## config.mk

```make
export PLATFORM = asap7
export DESIGN_NAME = fp_div_issue_collect
export DESIGN_NICKNAME = d
export VERILOG_FILES = /design/src/rtl/fp_div_pkg.sv /design/src/rtl/fp_div_result_fifo.sv /design/src/rtl/fp_div_issue_collect.sv
export SDC_FILE = /design/constraint.sdc
export NUM_CORES = 1
export LEC_CHECK = 0
export ABC_AREA = 0
export BUFFER_PORTS_ARGS = -buffer_cell BUFx2_ASAP7_75t_R
export CAP_MARGIN = 20
export CORE_MARGIN = 1.5
export CORE_UTILIZATION = 44
export CORNER = BC
export CTS_BUF_LIST = BUFx2_ASAP7_75t_R
export CTS_CLUSTER_SIZE = 8
export DETAILED_ROUTE_END_ITERATION = 10
export GPL_TIMING_DRIVEN = 0
export PLACE_DENSITY = 0.63
export SLEW_MARGIN = 20
export SYNTH_ARGS = -nofsm -noshare
export SYNTH_HDL_FRONTEND = slang
export SYNTH_SLANG_ARGS = --single-unit
```

## constraint.sdc

```tcl
# times in ps, capacitances in fF
create_clock -name clk -period 310 [get_ports clk]
set_clock_uncertainty 15 [all_clocks]
set_input_delay 15.5 -clock clk [delete_from_list [all_inputs] [get_ports clk]]
set_output_delay 15.5 -clock clk [all_outputs]
set_load 1 [all_outputs]
```

## src/rtl/fp_div_pkg.sv

```systemverilog
// Shared types and sizing helpers for the fp divider issue/collect block.
package fp_div_pkg;

  typedef enum logic [1:0] {
    FLUSH = 2'd0,
    IDLE  = 2'd1,
    RUN   = 2'd2,
    DRAIN = 2'd3
  } state_t;

  function automatic int fp_dw(input int sig_width, input int exp_width);
    return sig_width + exp_width + 1;
  endfunction

  // Credits count 0..depth inclusive, hence depth+1 distinct values.
  function automatic int cred_w(input int depth);
    return $clog2(depth + 1);
  endfunction

endpackage

```

## src/rtl/fp_div_result_fifo.sv

```systemverilog
// Synchronous result FIFO with fall-through head; push and pop may coincide.
module fp_div_result_fifo
  import fp_div_pkg::*;
#(
  parameter int DW    = fp_dw(23, 8),
  parameter int DEPTH = 8
) (
  input  logic          clk,
  input  logic          rst,
  input  logic          push,
  input  logic [DW-1:0] push_data,
  input  logic          pop,
  output logic [DW-1:0] head_data,
  output logic          full,
  output logic          empty
);

  localparam int AW = $clog2(DEPTH);

  logic [DW-1:0] mem [DEPTH];
  logic [AW:0]   wr_ptr_reg;
  logic [AW:0]   rd_ptr_reg;
  logic          do_push;
  logic          do_pop;

  assign empty     = (wr_ptr_reg == rd_ptr_reg);
  assign full      = (wr_ptr_reg[AW] != rd_ptr_reg[AW]) &&
                     (wr_ptr_reg[AW-1:0] == rd_ptr_reg[AW-1:0]);
  assign do_pop    = pop & ~empty;
  assign do_push   = push & (~full | do_pop);
  assign head_data = mem[rd_ptr_reg[AW-1:0]];

  generate
    for (genvar gi = 0; gi < DEPTH; gi++) begin : g_entry
      always_ff @(posedge clk) begin
        if (do_push && (wr_ptr_reg[AW-1:0] == AW'(gi))) begin
          mem[gi] <= push_data;
        end
      end
    end
  endgenerate

  always_ff @(posedge clk) begin
    if (rst) begin
      wr_ptr_reg <= '0;
      rd_ptr_reg <= '0;
    end else begin
      if (do_push) wr_ptr_reg <= wr_ptr_reg + (AW+1)'(1);
      if (do_pop)  rd_ptr_reg <= rd_ptr_reg + (AW+1)'(1);
    end
  end

endmodule

```

## src/rtl/fp_div_issue_collect.sv

```systemverilog
// Streams one vector through a fixed-latency divider against a per-vector divisor
// and collects quotients into a credit-protected result FIFO.
module fp_div_issue_collect
  import fp_div_pkg::*;
#(
  parameter int SIG_WIDTH   = 23,
  parameter int EXP_WIDTH   = 8,
  parameter int DIV_LATENCY = 5,
  parameter int FIFO_DEPTH  = 8,
  parameter int LEN_W       = 8,
  localparam int DW         = fp_dw(SIG_WIDTH, EXP_WIDTH)
) (
  input  logic             clk,
  input  logic             rst,
  input  logic             cfg_start,
  input  logic [LEN_W-1:0] cfg_len,
  input  logic [DW-1:0]    cfg_divisor,
  output logic             busy,
  output logic             done,
  input  logic [DW-1:0]    in_data,
  input  logic             in_valid,
  output logic             in_ready,
  output logic [DW-1:0]    div_a,
  output logic [DW-1:0]    div_b,
  output logic             div_ab_valid,
  input  logic [DW-1:0]    div_z,
  input  logic             div_z_valid,
  output logic [DW-1:0]    out_data,
  output logic             out_valid,
  input  logic             out_ready,
  output logic             out_last
);

  localparam int CW = cred_w(FIFO_DEPTH);
  localparam int FW = $clog2(DIV_LATENCY + 2);

  state_t           state_reg;
  logic [FW-1:0]    flush_cnt_reg;
  logic [CW-1:0]    credits_reg;
  logic [LEN_W-1:0] issue_rem_reg;
  logic [LEN_W-1:0] recv_rem_reg;
  logic [LEN_W-1:0] pop_rem_reg;
  logic [DW-1:0]    divisor_reg;
  logic             busy_reg;
  logic             done_reg;

  logic             accept;
  logic             pop;
  logic             collect;
  logic             last_pop;
  logic             fifo_full;
  logic             fifo_empty;
  logic [DW-1:0]    fifo_head;

  // in_ready depends only on state and counters so the producer may wait on it.
  assign in_ready  = (state_reg == RUN) && (issue_rem_reg != '0) && (credits_reg != '0);
  assign accept    = in_valid & in_ready;
  assign out_valid = ~fifo_empty;
  assign pop       = out_valid & out_ready;
  assign collect   = div_z_valid & (state_reg != FLUSH);
  assign last_pop  = pop && (pop_rem_reg == LEN_W'(1));
  assign out_last  = out_valid && (pop_rem_reg == LEN_W'(1));
  assign out_data  = out_valid ? fifo_head : '0;
  assign busy      = busy_reg;
  assign done      = done_reg;

  fp_div_result_fifo #(
    .DW    (DW),
    .DEPTH (FIFO_DEPTH)
  ) u_fifo (
    .clk       (clk),
    .rst       (rst),
    .push      (collect),
    .push_data (div_z),
    .pop       (pop),
    .head_data (fifo_head),
    .full      (fifo_full),
    .empty     (fifo_empty)
  );

  always_ff @(posedge clk) begin
    if (rst) begin
      state_reg     <= FLUSH;
      flush_cnt_reg <= FW'(DIV_LATENCY + 1);
      credits_reg   <= CW'(FIFO_DEPTH);
      issue_rem_reg <= '0;
      recv_rem_reg  <= '0;
      pop_rem_reg   <= '0;
      divisor_reg   <= '0;
      div_a         <= '0;
      div_b         <= '0;
      div_ab_valid  <= 1'b0;
      busy_reg      <= 1'b0;
      done_reg      <= 1'b0;
    end else begin
      done_reg     <= 1'b0;
      div_ab_valid <= accept;
      if (accept) begin
        div_a         <= in_data;
        div_b         <= divisor_reg;
        issue_rem_reg <= issue_rem_reg - LEN_W'(1);
      end
      if (collect) recv_rem_reg <= recv_rem_reg - LEN_W'(1);
      if (pop)     pop_rem_reg  <= pop_rem_reg - LEN_W'(1);
      if (accept && !pop) begin
        credits_reg <= credits_reg - CW'(1);
      end else if (pop && !accept) begin
        credits_reg <= credits_reg + CW'(1);
      end

      case (state_reg)
        FLUSH: begin
          // Results of ops issued before reset surface during this window and are dropped.
          busy_reg <= (flush_cnt_reg != '0);
          if (flush_cnt_reg == '0) begin
            state_reg <= IDLE;
          end else begin
            flush_cnt_reg <= flush_cnt_reg - FW'(1);
          end
        end
        IDLE: begin
          busy_reg <= 1'b0;
          if (cfg_start) begin
            if (cfg_len != '0) begin
              divisor_reg   <= cfg_divisor;
              issue_rem_reg <= cfg_len;
              recv_rem_reg  <= cfg_len;
              pop_rem_reg   <= cfg_len;
              state_reg     <= RUN;
              busy_reg      <= 1'b1;
            end else begin
              done_reg <= 1'b1;
            end
          end
        end
        RUN: begin
          busy_reg <= 1'b1;
          if (issue_rem_reg == '0) state_reg <= DRAIN;
        end
        DRAIN: begin
          if (last_pop || (pop_rem_reg == '0)) begin
            state_reg <= IDLE;
            busy_reg  <= 1'b0;
            done_reg  <= 1'b1;
          end else begin
            busy_reg <= 1'b1;
          end
        end
        default: state_reg <= FLUSH;
      endcase
    end
  end

  // A result with nothing outstanding, or one arriving at a full FIFO, means the
  // credit bookkeeping or the divider latency assumption is broken.
  always_ff @(posedge clk) begin
    if (!rst) begin
      assert (!(collect && (recv_rem_reg == '0)));
      assert (!(collect && fifo_full && !pop));
    end
  end

endmodule

```

* Word-level counts from Yosys, hierarchy flattened *
Memory sizes are Yosys's and may differ from the RTL's. A register that Yosys moved wholly into a read port is not among the register bits.
Cells that the tools add are included.

operators by class
  multiplexer cells = 64
  reductions and logical operators = 39
  add/sub/neg operators = 7
  equal/unequal tests = 19
  bitwise logic cells = 9

operator list
  operator               count
  $mux W32               8
  $reduce_or A32 Y1      7
  $mux W8                8
  $mux W1                29
  $mux W3                9
  $logic_not A8 Y1       2
  $reduce_bool A8 Y1     2
  $sub A8 B1 Y8 const B  2
  $logic_and A1 B1 Y1    15
  $add A4 B1 Y4 const B  3
  $eq A3 B3 Y1 const B   4
  $mux W2                5
  $eq A8 B1 Y1 const B   1
  $mux W4                2
  $ne A2 B2 Y1 const B   4
  $pmux W2 S4            1
  $eq A3 B2 Y1 const B   2
  $logic_not A3 Y1       2
  $and A1 B1 Y1          5
  $reduce_and A5 Y1      1
  $eq A2 B2 Y1 const B   2
  $eq A4 B4 Y1           1
  $pmux W1 S4            1
  $reduce_bool A2 Y1     2
  17 further kinds       20

storage, ports and cells
  memory bits (writable) = 256
  register bits = 132
  memories kept = 1
  output and inout bits = 102
  word-level logic and storage cells = 152

memories
  memory      depth  bits a word  rd ports  clocked after Yosys merged registers in  write ports  RTL line                  text
  u_fifo.mem  8      32           1         1                                        1            fp_div_result_fifo.sv:20  logic [DW-1:0] mem [DEPTH];

* Depth between registers and ports, before layout *
Gate-level depths: netlist (run 1).

  depth in word-level cells = 17
  depth in mapped cells = 10
  mapped depth without buffers = 8

* Modules after synthesis *
Synthesis (run 1) repeated with hierarchy kept, for this count alone.

unflattened totals
  cells, all modules = 1894
  area total of the unflattened synthesis = 253.882 um^2

modules (own cells, without submodules)
  module                area an instance (um^2)  times used  cells an instance  seq. area each (um^2)
  fp_div_result_fifo    173.677                  1           1290               77.857
  fp_div_issue_collect  80.205                   1           604                36.158

* Least setup slack after synthesis (run 1) *
Ideal clock, no wire load.

  kind = register to register
  start point = register issue_rem_reg[0]
  end point = register credits_reg[2]
  path slack = 61.2 ps
  buffers on the path = 1
  arrival time = 218.7 ps
  required time = 279.9 ps
  stages on the path, launching flop included = 9
  period minus slack after synthesis = 248.8 ps
  cells stage by stage = DFFHQNx1 > AND4x1 > AOI211x1 > OA211x2 > BUFx2 > FAx1 > AND3x1 > AO22x1 > AO21x1

between the ends
  longest elaborated chain between the ends = 7
  elaborated cells on any way between the ends = 9

RTL lines
  item                                  RTL line                     text
  from (decl)                           fp_div_issue_collect.sv:40   logic [LEN_W-1:0] issue_rem_reg;
  from (signal assigned)                fp_div_issue_collect.sv:101  issue_rem_reg <= issue_rem_reg - LEN_W'(1);
  from (signal assigned)                fp_div_issue_collect.sv:126  issue_rem_reg <= cfg_len;
  $reduce_bool A8 Y1 (*)                fp_div_issue_collect.sv:56   assign in_ready = (state_reg == RUN) && (issue_rem_reg != '0) && (credits_reg != '0);
  $logic_and A1 B1 Y1 (*) (2 in a row)  fp_div_issue_collect.sv:56
  $and A1 B1 Y1 (*)                     fp_div_issue_collect.sv:57   assign accept = in_valid & in_ready;
  $logic_not A1 Y1                      fp_div_issue_collect.sv:107  end else if (pop && !accept) begin
  $logic_and A1 B1 Y1                   fp_div_issue_collect.sv:107
  $reduce_bool A2 Y1 (no source line)   n/a
  to (signal assigned)                  fp_div_issue_collect.sv:85   credits_reg <= CW'(FIFO_DEPTH);
  to (signal assigned)                  fp_div_issue_collect.sv:106  credits_reg <= credits_reg - CW'(1);
  to (signal assigned)                  fp_div_issue_collect.sv:108  credits_reg <= credits_reg + CW'(1);
  to (decl)                             fp_div_issue_collect.sv:39   logic [CW-1:0] credits_reg;

Mark *: on every way between the ends. The rest lies on a longest branch, timed or not.
A chain may end at the register's enable or synchronous reset.

* Final worst setup path (run 1) *
  start point = register u_fifo.rd_ptr_reg[1]
  end point = output port out_data[3]

between the ends
  longest elaborated chain between the ends = 2

RTL lines
  item                    RTL line                    text
  from (decl)             fp_div_result_fifo.sv:22    logic [AW:0] rd_ptr_reg;
  from (signal assigned)  fp_div_result_fifo.sv:49    if (do_pop) rd_ptr_reg <= rd_ptr_reg + (AW+1)'(1);
  $eq A4 B4 Y1            fp_div_result_fifo.sv:26    assign empty = (wr_ptr_reg == rd_ptr_reg);
  $mux W32                fp_div_issue_collect.sv:63  assign out_data = out_valid ? fifo_head : '0;
  to (decl)               fp_div_issue_collect.sv:28  output logic [DW-1:0] out_data,

No other way between the ends.

==> impl_metrics.ini, run 1 <==
[cts]
cts-htree-levels = 3
clockBufferDepth = 3
tritoncts = built
clk_latency_ps = 80
cts_sinks = 391
numCtsBuffers = 73
clk_pin_slew_ps = 19
root_buffer = BUFx2

[routing]
vias = 22647
drc = 0
wirelength_mm = 7.50
wire_per_inst_um = 2.34
wl_m3_mm = 3.73
antenna_left = 0
m4WireLength_um = 822
drt-m2-wl_mm = 2.68
vias_per_cell = 7.07
firstDrtPassIters = 6
drt_iter0_markers = 508

[logic_synthesis]
syn_nets = 2155
ys.warnings.count = 1
seq_area_frac_synth_pct = 43.0
yosysTopAreaCell = DFFHQNx1
synth.distinct_cells = 37
ys_top_cells_by_area = DFFHQNx1 (43%), OA211x2 (10%), NAND2x1 (9.9%)
async_reset_ff_share_pct = 0
ys_ff_latch = 391
synth.top_cell.area_share_pct = 43.0
synthCells = 2044
yosys_most_used_dff = DFFHQNx1
avgSynthCellArea_um2 = 0.130
synthesis.area_um2 = 265

[final_layout]
regMostFlops = u_fifo.mem
fin_nets = 3085
num_antenna_cells = 0
final_util_pct = 57.8
largest_reg_flops = 256
drive_gt1_share_pct = 51.6
syn_to_final_growth_pct = 29.7
fillers = 2989

[floorplan]
design.portCount = 212
die_w_um = 27.6
placementRows = 90
floorplan.die_area_um2 = 759
core_area_um2 = 596
initial_core_util_pct = 44.5
die_h_um = 27.6

[sta]
grt_setup_unrepaired = true
slew_viol_final = 0
finalSetupViolCount = 0
fin_crit_ps = 302
hold_viol_final = 0
holdWs_ps = 6.74
fmax_mhz = 3320
worst_slew_pin_slew_ps = 63.3
finalCritPeriodShare_pct = 97.3
slew_headroom_pct = 80.2

[critical_path]
start_kind = flop
cp.required_ps = 280
path_max_fanout = 5
ff2ff_path_depth = 11
arrival_ps = 271
crit_type = reg -> out
r2r_slack_ps = 24
critPathCaptureType = primary output

[min_path]
hold_path_depth = 8
hold_path_class = in -> reg

[grt]
overflow = 0
grt_pass1_wl_mm = 10.6
track_usage_pct = 10.8
grt_pass1_vias = 20272
grt_max_degree = 11

[pwr]
p_per_area_nw_per_um2 = 18200
power_leakage_nw = 248
peakVddDrop_uv = 4380

[outcome]
status = completed

[place]
gp_congestion = 0.572
dpl.hpwl_mm = 4.60
port_buffers = 178

[job]
maxCapViolations = 0
==> worst max-delay path, stage by stage (launching register included) <==
cell and delay, ps:
DFFHQNx2 52, XNOR2x2 26, AND4x2 33, INVx4 12
BUFx6f 19, OA211x2 28, BUFx3 14
==> kinds of logic (layout without fill, tap and decap cells) <==
logic type,Yosys count,count (layout),synth area share [%]
AND/OR/NAND/NOR,614,614,21.3
AO/OA/AOI/OAI,596,596,24.1
adder cells (fa/ha/maj),1,1,0.0769
buffers and inverters,419,1398,10.1
XOR/XNOR,23,23,1.40
flip-flops,391,391,43.0
==> through the flow <==
step / setup WS (ps) / instance area (um2) / TNS [ps] / std cells / power [W]
floorplan: 61.2 / 265 / 0 / 2044 / 0.00433
global placement: 36.7 / 284 / 0 / 2402 / 0.00467
detailed placement: 34.3 / 284 / 0 / 2402 / 0.00469
CTS: 1.07 / 331 / 0 / 3038 / 0.00609
global route: -6.21 / 344 / -90.7 / 3203 / 0.00644
finish: 8.44 / 344 / 0 / 3203 / 0.00626
==> power by group <==
part / internal, W / switching, W / total (W)
sequential: 0.00248 / 0.000215 / 0.00270
combinational: 0.00129 / 0.00107 / 0.00236
clock: 0.000479 / 0.000730 / 0.00121
total: 0.00425 / 0.00202 / 0.00626
==> area by class of cell <==
| cell class | count | area, um2 | share of cell area, % |
|---|---|---|---|
| multi-input cells | 1234 | 124 | 36.2 |
| well taps | 180 | 5.25 | 1.53 |
| flip-flops and latches | 391 | 114 | 33.2 |
| clock buffers | 112 | 8.16 | 2.37 |
| clock inverters | 12 | 0.714 | 0.208 |
| inverters | 222 | 9.80 | 2.85 |
| repair buffers | 856 | 63.1 | 18.3 |
| repair inverters | 1 | 0.0583 | 0.0169 |
| plain buffers | 195 | 18.4 | 5.36 |
==> metal layers <==
layer | up-vias | global-route usage [%] | share of wire (%)
M3 | 1519 | 22.3 | 50
M6 | 0 | 0 | 0
M2 | 12155 | 23.9 | 36
M4 | 260 | 3.64 | 11
M5 | 0 | 2.66 | 3.6
M7 | - | 0 | 0
M1 | 8713 | - | -
==> cells in the final DEF, fill, tap and decap left out, drive strengths merged <==
cell type and instances:
AND5 9, AOI221 1, AO32 12, AOI22 1
AND3 26, INV 235, OR4 2, AO211 1
OA22 1, NAND2 331, AOI211 1, OR3 71
OAI21 98, BUF 1163, FA 1, AO221 3
AND2 13, NOR2 105, OA21 73, OR5 5
XNOR2 18, DFFHQN 391, OA211 229, XOR2 5
AO22 1, OR2 6, AND4 46, AOI21 4
AO21 171
==> final timing paths <==
kind                                                   startpoint                           to
worst max-delay path            u_fifo.rd_ptr_reg[1]$_SDFFE_PP0P_                  out_data[3]
worst min-delay path                                    div_z[16]  u_fifo.mem[2][16]$_DFFE_PP_
worst max register to register  u_fifo.wr_ptr_reg[2]$_SDFFE_PP0P_  u_fifo.mem[2][15]$_DFFE_PP_
worst min register to register        u_fifo.mem[5][24]$_DFFE_PP_  u_fifo.mem[5][24]$_DFFE_PP_
==> cells in the mapped netlist, types with 11 or more instances <==
cell,count
AND2x2,12
AND3x1,26
AND4x1,46
AO21x1,171
AO32x1,12
BUFx2,153
BUFx3,19
BUFx4f,11
DFFHQNx1,391
INVx1,221
NAND2x1,301
NAND2x2,30
NOR2x1,105
OA211x2,229
OA21x2,73
OAI21x1,98
OR3x1,71
XNOR2x2,18
==> timing repair <==
item / CTS / global route
hold buffers: 508 / 156
cloned: 0 / 4
hold endpoints to repair: 357 / 120
setup buffers: 5 / 6
pin swaps: 1 / 22
resized for setup: 40 / 64
endpoints found under the setup margin: 34 / 33
(Power assumes the default switching activity.)
==> run 2: changes to the inputs <==
CORE_ASPECT_RATIO = 2   (was unset)
TNS_END_PERCENT = 50   (was unset)
==> impl_metrics.ini, run 2 (synthesis gave the netlist of run 1 again) <==
[cts]
root_buffer = BUFx2
clk_pin_slew_ps = 22
tritoncts = built
cts_sinks = 391
clockBufferDepth = 3
cts-htree-levels = 2
numCtsBuffers = 61
clk_latency_ps = 85

[pwr]
power_leakage_nw = 251
p_seq_share_pct = 43.8
comb_power_share_pct = 38.1
switching_power_w = 0.00202
p_per_area_nw_per_um2 = 17500
switching_share_pct = 32.8
p_int_w = 0.00413
peakVddDrop_uv = 4460
pwr-share-clk_pct = 18.1

[sta]
grt_setup_unrepaired = true
finalCritPeriodShare_pct = 99.0
finalSetupViolCount = 0
slew_viol_final = 0
holdWs_ps = 7.03
fin_crit_ps = 307
worst_slew_pin_slew_ps = 64.2
setup_tns_ps = 0
fmax_mhz = 3260
slew_headroom_pct = 79.9
hold_viol_final = 0
setup_ws_ps = 3.06

[routing]
antenna_left = 0
wl_m3_mm = 4.44
wirelength_mm = 7.80
firstDrtPassIters = 4
drt-m2-wl_mm = 2.34
vias = 22761
drc = 0
m4WireLength_um = 781
wire_per_inst_um = 2.33
drt_iter0_markers = 388
vias_per_cell = 6.80

[grt]
use_m3_pct = 27.5
overflow = 0
grt_max_degree = 17
m4_usage_pct = 3.48
busiest_layer = M3
grt_pass1_vias = 21186
grt_use_m2_pct = 19.5
grt_pass1_wl_mm = 10.9
track_usage_pct = 11.1

[final_layout]
regMostFlops = u_fifo.mem
largest_reg_flops = 256
fin_nets = 3158
multiInputGateArea_um2 = 124
stdcell_area_um2 = 351
fillers = 2873
layout_common_cells = BUFx2 (1,133), DFFHQNx1 (387), NAND2x1 (301)
syn_to_final_growth_pct = 32.2
drive_gt1_share_pct = 52.6
final_common_cell = BUFx2
final_util_pct = 58.6
regArea_um2 = 114
num_antenna_cells = 0

[floorplan]
placementRows = 128
die_h_um = 37.7
initial_core_util_pct = 44.3
die_w_um = 20.4
floorplan.die_area_um2 = 768
core_area_um2 = 599
design.portCount = 212

[outcome]
status = completed

[place]
dpl.hpwl_mm = 4.97
port_buffers = 178
gp_congestion = 0.585
place_area_um2 = 286
dp_slack_ps = 35.5

[critical_path]
critPathCaptureType = primary output
path_max_fanout = 10
arrival_ps = 276
cp.required_ps = 280
crit_type = reg -> out
start_kind = flop

[job]
maxCapViolations = 0

[min_path]
hold_path_class = in -> reg
-- run 2: cell count changes in the layout (fill, tap and decap cells not counted) --
cell,previous run,this run
INVx2,13,15
INVx3,2,3
BUFx2,1045,1133
INVx5,0,1
BUFx6f,17,11
BUFx3,74,52
BUFx12f,10,12
BUFx4f,17,18
-- run 2: layer usage --
metal	up-vias	part of all wire, %
M1	8854	-
M2	12274	30
M3	1428	57
M4	205	10
M5	0	3.1
M6	0	0
M7	-	0
-- run 2: path summary, 6_finish.rpt --
check / depth (start not counted) / startpoint / slack, ps / end
min: 8 / in_data[31] / 7 / div_a[31]$_SDFFE_PP0P_
max reg2reg: 12 / u_fifo.wr_ptr_reg[2]$_SDFFE_PP0P_ / 13 / u_fifo.mem[6][19]$_DFFE_PP_
min reg2reg: 1 / u_fifo.mem[5][24]$_DFFE_PP_ / 20 / u_fifo.mem[5][24]$_DFFE_PP_
max: 7 / flop / 3 / out_data[6]
-- run 2: final cells by class --
class | count | area share (%)
Timing Repair inverter | 1 | 0.0166
Clock buffer | 90 | 1.87
Buffer | 193 | 5.26
Tap cell | 256 | 2.13
Multi-Input combinational cell | 1234 | 35.5
Timing Repair Buffer | 943 | 19.7
Sequential cell | 391 | 32.5
Inverter | 222 | 2.80
Clock inverter | 16 | 0.278
-- run 2: repair_timing --
action / in CTS / in global routing
setup endpoints to repair: 34 / 33
pin swaps: 2 / 1
gates resized for setup: 68 / 11
hold buffers: 523 / 226
setup buffers: 10 / 4
endpoints found under the hold margin: 357 / 80
gates cloned: 3 / 0
-- run 2: critical path: stages (launching register included) --
cell and delay (ps):
DFFHQNx1 39, BUFx6f 17, BUFx12f 18, BUFx3 21, OA211x2 27, OR3x1 20, OA211x2 27, BUFx2 15
-- run 2: through the flow --
| step | total power [W] | instances |
|---|---|---|
| finish | 0.00615 | 3346 |
| global route | 0.00631 | 3346 |
| CTS | 0.00605 | 3119 |
| detailed placement | 0.00471 | 2478 |
| global placement | 0.00469 | 2478 |
| floorplan | 0.00433 | 2044 |
-- run 2: power groups by stage --
| stage | logic [W] | clock network, W | registers, W |
|---|---|---|---|
| 2_1_floorplan | 0.00158 | 0 | 0.00275 |
| 3_3_place_gp | 0.00192 | 0 | 0.00277 |
| 3_5_place_dp | 0.00193 | 0 | 0.00277 |
| 4_1_cts | 0.00225 | 0.00112 | 0.00269 |
| 5_1_grt | 0.00242 | 0.00118 | 0.00271 |
| 6_report | 0.00234 | 0.00111 | 0.00269 |
==> run 3: changes to the inputs <==
BUFFER_PORTS_ARGS = unset   (was -buffer_cell BUFx2_ASAP7_75t_R)
DONT_BUFFER_PORTS = 1   (was unset)
HOLD_SLACK_MARGIN = 12.0   (was unset)
PLACE_DENSITY = 0.6   (was 0.63)
==> impl_metrics.ini, run 3 (synthesis gave the netlist of run 1 again) <==
[outcome]
status = completed

[critical_path]
arrival_ps = 265
cp.required_ps = 280
path_max_fanout = 10
critPathCaptureType = primary output
crit_type = reg -> out
start_kind = flop

[cts]
cts-htree-levels = 3
clockBufferDepth = 3
root_buffer = BUFx2
clk_pin_slew_ps = 19
cts_sinks = 391
numCtsBuffers = 66
clk_latency_ps = 78
tritoncts = built

[final_layout]
layout_common_cells = BUFx2 (1,091), DFFHQNx1 (389), NAND2x1 (301)
fin_nets = 3092
num_antenna_cells = 0
regMostFlops = u_fifo.mem
syn_to_final_growth_pct = 29.5
largest_reg_flops = 256
final_common_cell = BUFx2
drive_gt1_share_pct = 51.2

[sta]
finalSetupViolCount = 0
slew_headroom_pct = 80.2
setup_tns_ps = 0
fmax_mhz = 3380
hold_viol_final = 0
finalCritPeriodShare_pct = 95.3
worst_slew_pin_slew_ps = 63.3
fin_crit_ps = 295
slew_viol_final = 0
setup_ws_ps = 14.5

[pwr]
comb_power_share_pct = 36.8
switching_power_w = 0.00196
p_seq_share_pct = 45.3
peakVddDrop_uv = 4730
p_int_w = 0.00400
finalPower_w = 0.00596
pwr-share-clk_pct = 17.9
switching_share_pct = 32.8
p_per_area_nw_per_um2 = 17300
power_leakage_nw = 247

[floorplan]
placementRows = 128
floorplan.die_area_um2 = 768
core_area_um2 = 599
design.portCount = 212
die_w_um = 20.4
initial_core_util_pct = 44.3
die_h_um = 37.7

[routing]
firstDrtPassIters = 4
antenna_left = 0
drt_iter0_markers = 443
drt-m2-wl_mm = 2.32
wl_m3_mm = 4.32
vias_per_cell = 6.91
wirelength_mm = 7.81
wire_per_inst_um = 2.39
drc = 0
vias = 22563
m4WireLength_um = 899

[grt]
grt_pass1_vias = 19582
overflow = 0
grt_max_degree = 13
track_usage_pct = 10.6
grt_pass1_wl_mm = 10.3

[job]
maxCapViolations = 0

[place]
gp_congestion = 0.585
dp_slack_ps = 49.1
dpl.hpwl_mm = 4.87
port_buffers = 0

[min_path]
hold_path_class = in -> reg
[run 3: worst max-delay path, stage by stage (launching register included)]
cell and delay (ps):
DFFHQNx1 41, BUFx6f 17, BUFx6f 17, INVx2 13, BUFx4f 19, OA211x2 32
AO21x1 16, OA211x2 24
[run 3: stage by stage]
stage	std cells	area, um2	utilization [%]	hold slack, ps
floorplan	2044	265	-	3.12
global placement	2300	273	45.5	3.94
detailed placement	2300	273	45.5	3.93
CTS	2876	315	52.6	-65.1
global route	3263	344	57.4	12.3
finish	3263	344	57.4	19.6
[run 3: final cells by class]
type	count	area, um2
fill	2878	255
multi-input combinational	1234	124
sequential	391	114
timing repair buffer	870	63.5
buffer	196	17.6
inverter	222	9.78
tap	256	7.46
clock buffer	88	6.42
clock inverter	6	0.365
[run 3: power groups by stage]
stage | registers, W | logic [W] | clock network [W]
after floorplan | 0.00275 | 0.00158 | 0
after global placement | 0.00277 | 0.00180 | 0
after detailed placement | 0.00277 | 0.00181 | 0
after CTS | 0.00269 | 0.00201 | 0.00106
after global routing | 0.00271 | 0.00227 | 0.00113
final | 0.00270 | 0.00219 | 0.00106
[run 3: metal layers]
metal	GRT usage, %	vias up	part of all wire, %
M7	0	-	0
M6	0	0	0
M5	2.57	0	3.6
M4	3.83	246	12
M3	25.8	1685	55
M2	18.4	11928	30
M1	-	8704	-
[run 3: final timing paths]
path                            slack (ps)  depth (start not counted)                         startpoint                           to
worst max-delay path                    15                          7                               flop                 out_data[21]
worst min-delay path                    20                          8                          out_ready    state_reg[0]$_SDFFE_PP0P_
worst max register to register          15                         13  u_fifo.wr_ptr_reg[2]$_SDFFE_PP0P_  u_fifo.mem[2][13]$_DFFE_PP_
worst min register to register          20                          1        u_fifo.mem[5][28]$_DFFE_PP_  u_fifo.mem[5][28]$_DFFE_PP_
[run 3: what timing repair did]
action,CTS,global route
hold buffers,480,385
setup buffers,3,2
setup endpoints to repair,33,30
hold endpoints to repair,359,90
gates cloned,0,0
gates resized for setup,15,14
